<file path="src/rtl/addn_serial.sv">
// Bit-serial WIDTH-bit adder: a + b + cin computed STEP bits per clock, LSB first,
// through one STEP-bit adder, with a start/busy/done handshake.
module addn_serial #(
  parameter int unsigned WIDTH = 16,
  parameter int unsigned STEP  = 1
) (
  input  logic             clk,
  input  logic             rst_n,
  input  logic             start,
  input  logic [WIDTH-1:0] a,
  input  logic [WIDTH-1:0] b,
  input  logic             cin,
  output logic             busy,
  output logic             done,
  output logic [WIDTH-1:0] s,
  output logic             cout,
  output logic             ovf
);

  localparam int unsigned N  = WIDTH / STEP;
  localparam int unsigned CW = (N > 1) ? $clog2(N) : 1;
  localparam int unsigned SW = STEP + 1;

  typedef enum logic [1:0] {S_IDLE, S_RUN, S_DONE} state_t;

  state_t           state_q;
  logic [CW-1:0]    cnt_q;
  logic [WIDTH-1:0] a_q, b_q, r_q, s_q;
  logic             carry_q, cout_q, ovf_q;

  logic [STEP:0]    slice_d;
  logic [WIDTH-1:0] r_d;
  logic             cmsb_d;

  always_comb begin
    slice_d = {1'b0, a_q[STEP-1:0]} + {1'b0, b_q[STEP-1:0]} + SW'(carry_q);
    // Carry into the slice MSB recovered from its sum bit: c = a ^ b ^ sum.
    cmsb_d  = a_q[STEP-1] ^ b_q[STEP-1] ^ slice_d[STEP-1];
    r_d     = (r_q >> STEP) | (WIDTH'(slice_d[STEP-1:0]) << (WIDTH - STEP));
  end

  always_ff @(posedge clk or negedge rst_n) begin
    if (!rst_n) begin
      state_q <= S_IDLE;
      cnt_q   <= '0;
      a_q     <= '0;
      b_q     <= '0;
      r_q     <= '0;
      s_q     <= '0;
      carry_q <= 1'b0;
      cout_q  <= 1'b0;
      ovf_q   <= 1'b0;
    end else begin
      case (state_q)
        S_IDLE, S_DONE: begin
          if (start) begin
            a_q     <= a;
            b_q     <= b;
            carry_q <= cin;
            cnt_q   <= '0;
            state_q <= S_RUN;
          end else begin
            state_q <= S_IDLE;
          end
        end
        S_RUN: begin
          a_q     <= a_q >> STEP;
          b_q     <= b_q >> STEP;
          r_q     <= r_d;
          carry_q <= slice_d[STEP];
          cnt_q   <= cnt_q + CW'(1);
          if (cnt_q == CW'(N - 1)) begin
            state_q <= S_DONE;
            s_q     <= r_d;
            cout_q  <= slice_d[STEP];
            ovf_q   <= slice_d[STEP] ^ cmsb_d;
          end
        end
        default: state_q <= S_IDLE;
      endcase
    end
  end

  assign busy = (state_q == S_RUN);
  assign done = (state_q == S_DONE);
  assign s    = s_q;
  assign cout = cout_q;
  assign ovf  = ovf_q;

endmodule

</file>
<file path="config.mk">
export PLATFORM = asap7
export DESIGN_NAME = addn_serial
export DESIGN_NICKNAME = d
export VERILOG_FILES = /design/src/rtl/addn_serial.sv
export SDC_FILE = /design/constraint.sdc
export NUM_CORES = 1
export LEC_CHECK = 0
export BUFFER_PORTS_ARGS = -buffer_cell BUFx4_ASAP7_75t_R
export CORE_UTILIZATION = 35
export CORNER = BC
export CTS_BUF_LIST = BUFx4_ASAP7_75t_R BUFx8_ASAP7_75t_R
export CTS_CLUSTER_SIZE = 8
export DETAILED_ROUTE_END_ITERATION = 10
export HOLD_SLACK_MARGIN = 5.0
export PLACE_DENSITY_LB_ADDON = 0.15
export SLEW_MARGIN = 5
export SYNTH_ARGS = -nofsm -noshare
export SYNTH_HDL_FRONTEND = slang
export SYNTH_SLANG_ARGS = --single-unit
</file>
<file path="constraint.sdc">
# times in ps, capacitances in fF
create_clock -name clk -period 190 [get_ports clk]
set_input_delay 9.5 -clock clk [delete_from_list [all_inputs] [get_ports clk]]
set_output_delay 9.5 -clock clk [all_outputs]
set_load 1 [all_outputs]
</file>
=== Word level (Yosys, flattened, before mapping) ===
Cells that the tools add are included.

* Bits of input ports: 36
* Register bits: 73
* Logic and storage cells: 37

* Multiplexer cells: 11
* Equality and inequality tests: 5
* Bitwise gates (word level): 4
* $add $sub $neg: 3
* Reductions and logical operators: 5

{| class="wikitable"
|+ Operator list
! operator !! count
|-
| 16-bit one-hot mux with 2 select lines || 2
|-
| 16-bit two-way mux || 2
|-
| 15-bit by 16-bit OR with 16-bit output || 1
|-
| 4-bit one-hot mux with 2 select lines || 1
|-
| 4-bit by 1-bit adder with 4-bit output, second input constant || 1
|-
| 4-bit equality test, second input constant || 1
|-
| 4-bit two-way mux || 1
|-
| 2-bit one-hot mux with 2 select lines || 1
|-
| 2-bit AND reduction || 2
|-
| 1-bit bitwise XOR || 3
|-
| 1-bit by 1-bit adder with 2-bit output || 1
|-
| 2-bit by 1-bit adder with 2-bit output || 1
|-
| 2-bit by 1-bit equality test with 1-bit output, second input constant || 1
|-
| 2-bit equality test, second input constant || 1
|-
| 2-bit zero test || 1
|-
| 1-bit two-way mux || 2
|-
| 2-bit two-way mux || 1
|-
| 2-bit by 1-bit != test with 1-bit output, second input constant || 1
|-
| 2-bit != test, second input constant || 1
|-
| 1-bit one-hot mux with 2 select lines || 1
|-
| 2-bit nonzero test || 1
|-
| 2-bit OR reduction || 1
|}

=== Depth between registers and ports, before layout ===
Gate-level depths: netlist of run 1.

* Word-level depth: 4
* Depth in mapped cells: 6
* Depth with buffers taken out: 5

=== Worst setup path before layout of run 1 ===
Ideal clock, no wire load.

* Path kind: flip-flop to flip-flop
* Start point: register cnt_q[1]
* End point: register s_q[10], in the netlist s[10]
* Path buffers: 3
* Required time: 175.0 ps
* Arrival: 150.2 ps
* Setup time: 15.0 ps
* Stages on the path, launching flop included: 7
* Clock period less this slack: 165.2 ps
* Setup slack: 24.8 ps
* Path through: DFFASRHQNx1 > BUFx6f > OR4x1 > OR3x1 > BUFx6f > BUFx12f > AOI21x1

* Word-level cells in the longest chain between the ends: 2

{| class="wikitable"
|+ Ends and longest elaborated chain
! what !! line !! RTL
|-
| start: declaration || 27 || <nowiki>logic [CW-1:0] cnt_q;</nowiki>
|-
| start signal: assignment || 71 || <nowiki>cnt_q <= cnt_q + CW'(1);</nowiki>
|-
| 4-bit equality test || 72 || <nowiki>if (cnt_q == CW'(N - 1)) begin</nowiki>
|-
| 2-bit AND reduction (no source line) || - ||
|-
| end signal: assignment || 74 || <nowiki>s_q <= r_d;</nowiki>
|-
| end: declaration || 28 || <nowiki>logic [WIDTH-1:0] a_q, b_q, r_q, s_q;</nowiki>
|}

No other way between the ends.
A chain may end at the register's enable or synchronous reset.

=== Final worst setup path of run 1 ===
* Start point: register state_q[1]
* End point: output busy

* Word-level cells in the longest chain between the ends: 1

{| class="wikitable"
|+ Ends and longest elaborated chain
! what !! line !! RTL
|-
| start: declaration || 26 || <nowiki>state_t state_q;</nowiki>
|-
| start signal: assignment || 44 || <nowiki>state_q <= S_IDLE;</nowiki>
|-
| start signal: assignment || 61 || <nowiki>state_q <= S_RUN;</nowiki>
|-
| start signal: assignment || 63 || <nowiki>state_q <= S_IDLE;</nowiki>
|-
| 2-bit by 1-bit equality test with 1-bit output || 84 || <nowiki>assign busy = (state_q == S_RUN);</nowiki>
|-
| end: declaration || 13 || <nowiki>output logic busy,</nowiki>
|}

No other way between the ends.

==> impl_metrics.env, run 1 <==
export IMPL_n_fill_cell=770
export IMPL_status="complete, but fails checks"
export IMPL_critPathLaunchType="register"
export IMPL_yosysSeqAreaShare_pct=54.0
export IMPL_grt_max_degree=49
export IMPL_vias_per_cell=6.34
export IMPL_die_w_um=14.0
export IMPL_reg2regPathDepth=5
export IMPL_avgRoutedWirePerCell_um=1.71
export IMPL_start_util_pct=35.5
export IMPL_drv_slew=0
export IMPL_setup_viol=1
export IMPL_die_area_um2=196
export IMPL_worst_slack_ps=-0.906
export IMPL_synthesis_area_um2=50.5
export IMPL_fin_tns_setup_ps=-0.906
export IMPL_ys_ff_latch=72
export IMPL_rows=44
export IMPL_final_util_pct=47.6
export IMPL_timing_rr_start="state_q[0]"
export IMPL_hold_worst_slack_ps=12.8
export IMPL_syn_inst=316
export IMPL_cts_htree_levels=3
export IMPL_multi_input_area_um2=17.8
export IMPL_chipHeight_um=14.0
export IMPL_reg2reg_slack_ps=13
export IMPL_finalClockSkew_ps=2.29
export IMPL_max_vdd_ir_drop_v=0.00788
export IMPL_portBuffers=55
export IMPL_routabilityCongestion=0.504
export IMPL_timing_rr_end="a_q[8]"
export IMPL_root_buffer="BUFx4"
export IMPL_relSlewSlack_pct=70.2
export IMPL_rsz0062_at_grt="true"
export IMPL_nets=547
export IMPL_cts_clk_slew_worst_paths_ps=16
export IMPL_critical_path_class="register to output pin"
export IMPL_grtUsageTotal_pct=6.74
export IMPL_yosys_warnings=1
export IMPL_crit_fanout=33
export IMPL_core_area_um2=142
export IMPL_cp_arrival_ps=181
export IMPL_failed_checks="negative setup slack"
export IMPL_cp_end_kind="output pin"
export IMPL_cts_tree="done"
export IMPL_ant_nets=0
export IMPL_power_density_nw_per_um2=40800
export IMPL_antenna_cells=0
export IMPL_area_growth_pct=34.1
export IMPL_synth_cell_types=29
export IMPL_io_pins=56
export IMPL_routed_wl_mm=1.03
export IMPL_dp_hpwl_um=626
export IMPL_min_path_type="input port to async pin"
export IMPL_cts_path_max_buffers=2
export IMPL_drive_gt1_share_pct=33.1
export IMPL_overflow=0
export IMPL_num_vias=3817
export IMPL_clock_latency_ps=46
export IMPL_cp_required_ps=181
export IMPL_grt_pass1_wl_mm=1.71
export IMPL_post_route_period_util_pct=100
export IMPL_grt_pass1_vias=3723
export IMPL_drtPass1Iterations=4
export IMPL_numClockSinks=72
export IMPL_timing_final_hold_violations=0
export IMPL_drc=0
export IMPL_cts_inserted_buffers=9
export IMPL_p_leak_nw=30.6
export IMPL_regArea_um2=27.3
export IMPL_tightest_slew_ps=95.3
export IMPL_fin_crit_ps=191
export IMPL_maxCapViolations=0
export IMPL_dp_slack_ps=20.4
export IMPL_avgSynthCellArea_um2=0.160
export IMPL_initialDrtViolationCount=116
export IMPL_fmax_mhz=5240
## worst max-delay path: stages (launching register included)
cell and delay [ps]:
DFFASRHQNx1 47, BUFx10 25, NAND2x2 14, INVx6 13
BUFx4 27
## state kept, by name, summed over array words and instances (netlist names)
name,cells
b_q,16
cout,1
cnt_q,4
ovf,1
a_q,16
s,16
r_q,15
carry_q,1
state_q,2
## worst max-delay path by stage
stage | from | end | slack, ps | cells after the start
global route | state_q[1] | busy | -5 | 4
detailed placement | state_q[0] | cnt_q[1] | 20 | 4
global placement | state_q[0] | cnt_q[1] | 23 | 4
CTS | state_q[1] | busy | 1 | 4
finish | state_q[1] | busy | -0.9 | 4
floorplan | cnt_q[1] | s[10] | 25 | 6
## per-stage QoR
| step | power, mW | instance area, µm² | cells |
|---|---|---|---|
| global route | 2.87 | 67.8 | 602 |
| floorplan | 2.09 | 53.6 | 387 |
| finish | 2.76 | 67.8 | 602 |
| global placement | 2.32 | 60.4 | 512 |
| CTS | 2.78 | 67.5 | 600 |
| detailed placement | 2.34 | 60.4 | 512 |
## area by class of cell
class / count / share of cell area, %
tap: 88 / 3.79
inverter: 60 / 4.00
sequential: 72 / 40.3
timing repair buffer: 142 / 18.5
tie: 72 / 4.65
clock buffer: 15 / 2.47
multi-input combinational: 153 / 26.3
## layout by cell type (no fill, tap or decap), drive strengths merged, types with 2 or more instances in the layout
master / instances
TIEHI: 72
DFFASRHQN: 72
OR3: 3
OA31: 2
INV: 60
AOI21: 33
OA211: 2
AO221: 31
AND5: 18
AO32: 2
AND3: 47
BUF: 157
AO31: 2
NAND2: 2
AND4: 2
## cells in the mapped netlist, drive strengths merged
cell type / instances / area share (%)
OA21: 1 / 0.20
AND2: 1 / 0.17
FA: 1 / 0.40
NOR2: 1 / 0.17
AND4: 2 / 0.40
AND5: 18 / 4.2
NAND2: 2 / 0.46
TIEHI: 1 / 0.087
AO221: 31 / 8.9
NOR3: 1 / 0.32
DFFASRHQN: 72 / 54
INV: 60 / 5.2
AO22: 1 / 0.26
AND3: 47 / 8.1
OR3: 3 / 0.61
AOI21: 33 / 7.6
AO31: 2 / 0.92
OA31: 2 / 0.87
BUF: 30 / 5.4
AO21: 1 / 0.17
OR4: 1 / 0.20
XNOR2: 1 / 0.32
AO32: 2 / 0.46
OA211: 2 / 0.46
## repair_timing
action                                 CTS  global route
gates cloned                             1             0
pin swaps                                0             0
setup buffers                            2             0
endpoints found under the hold margin  105             2
resized for setup                        5             4
setup endpoints to repair                2             2
hold buffers                            70             2
## cells by family (layout without fill, tap and decap cells)
group | after synthesis | in the layout | share of synthesized area (%)
flops | 72 | 72 | 54.0
fa+ha+maj | 1 | 1 | 0.404
compound gates | 75 | 75 | 19.9
buf+inv | 90 | 217 | 10.6
simple gates | 76 | 76 | 14.6
other cells | 1 | 72 | 0.0866
xor+xnor | 1 | 1 | 0.317
## power by group
group | leakage (nW) | internal, mW | switching (mW)
clock network | 1.29 | 0.209 | 0.186
logic | 20.9 | 0.614 | 0.605
registers | 8.46 | 0.969 | 0.179
total | 30.6 | 1.79 | 0.971
## routing by layer
layer | up-vias | track usage, % | wire [µm]
M2 | 2163 | 13.8 | 388
M6 | 0 | 0 | 0
M1 | 1432 | - | -
M5 | 0 | 2.70 | 33
M4 | 37 | 2.44 | 76
M7 | - | 0 | 0
M3 | 185 | 14.0 | 530
No activity file was read; power rests on OpenSTA's default activity.
==> inputs of run 2 (changes only) <==
--- a/config.mk
+++ b/config.mk
@@ -13,6 +13,7 @@
 export DETAILED_ROUTE_END_ITERATION = 10
 export HOLD_SLACK_MARGIN = 5.0
 export PLACE_DENSITY_LB_ADDON = 0.15
+export SKIP_LAST_GASP = 1
 export SLEW_MARGIN = 5
 export SYNTH_ARGS = -nofsm -noshare
 export SYNTH_HDL_FRONTEND = slang
==> constraint.sdc (replaced) <==
# times in ps, capacitances in fF
create_clock -name clk -period 240 [get_ports clk]
set_input_delay 12 -clock clk [delete_from_list [all_inputs] [get_ports clk]]
set_output_delay 12 -clock clk [all_outputs]
set_load 1 [all_outputs]
==> run 2 against run 1 <==
Against the previous run:
- the run now ends clean
- combinational power is 24% lower
- core utilization is 0.96 points lower
- final cell count is 2.2% lower
==> impl_metrics.env, run 2 (synthesis results as in run 1) <==
export IMPL_cts_path_max_buffers=2
export IMPL_grt_pass1_wl_mm=1.63
export IMPL_io_pins=56
export IMPL_critical_path_class="register to output pin"
export IMPL_drc=0
export IMPL_die_w_um=14.0
export IMPL_routabilityCongestion=0.505
export IMPL_cp_slowest_cell="DFFASRHQNx1"
export IMPL_numClockSinks=72
export IMPL_crit_fanout=33
export IMPL_max_vdd_ir_drop_v=0.00733
export IMPL_min_path_type="input port to async pin"
export IMPL_post_route_period_util_pct=94.9
export IMPL_maxCapViolations=0
export IMPL_grt_max_degree=68
export IMPL_fin_crit_ps=228
export IMPL_path_cells="INVx1 > NAND2x2 > INVx4 > BUFx4"
export IMPL_report_power_total_mw=2.14
export IMPL_start_util_pct=35.5
export IMPL_relSlewSlack_pct=51.9
export IMPL_tightest_slew_ps=154
export IMPL_portBuffers=55
export IMPL_root_buffer="BUFx4"
export IMPL_layout_cells_most_common_list="72 x DFFASRHQNx1, 72 x TIEHIx1, 68 x BUFx4, 68 x BUFx2, 59 x INVx1"
export IMPL_power_density_nw_per_um2=32200
export IMPL_num_vias=3699
export IMPL_timing_final_hold_violations=0
export IMPL_reg2regPathDepth=4
export IMPL_cts_tree="done"
export IMPL_dp_hpwl_um=599
export IMPL_final_cell_area_um2=66.4
export IMPL_critPathLaunchType="register"
export IMPL_slowest_delay_ps=47
export IMPL_overflow=0
export IMPL_cts_clk_slew_worst_paths_ps=16
export IMPL_drive_gt1_share_pct=31.1
export IMPL_cp_end_kind="output pin"
export IMPL_cp_required_ps=228
export IMPL_timing_rr_end="b_q[11]"
export IMPL_vias_per_cell=6.28
export IMPL_cp_arrival_ps=216
export IMPL_rsz0062_at_grt="false"
export IMPL_hold_worst_slack_ps=5.15
export IMPL_routed_wl_um=969
export IMPL_status="finished clean"
export IMPL_setup_viol=0
export IMPL_ant_nets=0
export IMPL_area_growth_pct=31.4
export IMPL_drtPass1Iterations=4
export IMPL_finalClockSkew_ps=2.52
export IMPL_antenna_cells=0
export IMPL_drv_slew=0
export IMPL_fin_tns_setup_ps=0
export IMPL_nets=534
export IMPL_cts_htree_levels=3
export IMPL_postCtsSetupBuffers=0
export IMPL_cts_inserted_buffers=9
export IMPL_clock_latency_ps=46
export IMPL_place_area_um2=59.7
export IMPL_grt_pass1_vias=3570
export IMPL_avgRoutedWirePerCell_um=1.65
export IMPL_chipHeight_um=14.0
export IMPL_grtUsageTotal_pct=6.39
export IMPL_fmax_mhz=4390
export IMPL_p_leak_nw=29.1
export IMPL_die_area_um2=196
export IMPL_rows=44
export IMPL_timing_rr_start="state_q[0]"
export IMPL_reg2reg_slack_ps=47
export IMPL_core_area_um2=142
export IMPL_initialDrtViolationCount=85
[run 2: critical path, delay by kind of cell (launching register included)]
kind,cells,cell delay [ps]
AND/OR/NAND/NOR,1,39
buffers and inverters,3,74
flip-flops,1,47
[run 2: per-stage QoR]
stage / std cells / util [%] / worst slack (ps)
global placement: 506 / 41.9 / 49.2
finish: 589 / 46.6 / 12.3
floorplan: 387 / - / 74.8
global route: 589 / 46.6 / 6.50
CTS: 588 / 46.6 / 7.07
detailed placement: 506 / 41.9 / 47.4
[run 2: how the worst max path moves through the flow]
stage | slack, ps | start | cells after the start | endpoint
final | 12 | state_q[0] | 4 | busy
after floorplan | 75 | cnt_q[1] | 6 | s[10]
after global placement | 49 | state_q[0] | 4 | cnt_q[1]
after global routing | 7 | state_q[0] | 4 | busy
after detailed placement | 47 | state_q[0] | 4 | cnt_q[1]
after CTS | 7 | state_q[0] | 4 | busy
[run 2: report_power, final]
part | total, mW | switching (mW) | internal (mW) | leakage [nW]
Combinational | 0.924 | 0.469 | 0.455 | 19.3
Sequential | 0.903 | 0.136 | 0.767 | 8.46
Clock | 0.312 | 0.147 | 0.165 | 1.29
[run 2: repair_timing]
item | 4_1_cts | 5_1_grt
endpoints found under the hold margin | 106 | 1
resized for setup | 1 | 1
endpoints found under the setup margin | 1 | 1
hold buffers | 67 | 1
[run 2: area by class of cell]
class	instances	area [µm²]
clock buffer	15	1.68
tie	72	3.15
inverter	60	2.67
sequential	72	27.3
timing repair buffer	129	11.2
multi-input combinational	153	17.8
fill	748	76.0
tap	88	2.57
[run 2: routing by layer]
| metal | vias to the layer above | track usage (%) | routed length [µm] |
|---|---|---|---|
| M2 | 2083 | 13.4 | 367 |
| M6 | 0 | 0 | 0 |
| M7 | - | 0 | 0 |
| M1 | 1406 | - | - |
| M3 | 181 | 13.0 | 487 |
| M4 | 29 | 3.17 | 89 |
| M5 | 0 | 1.68 | 24 |
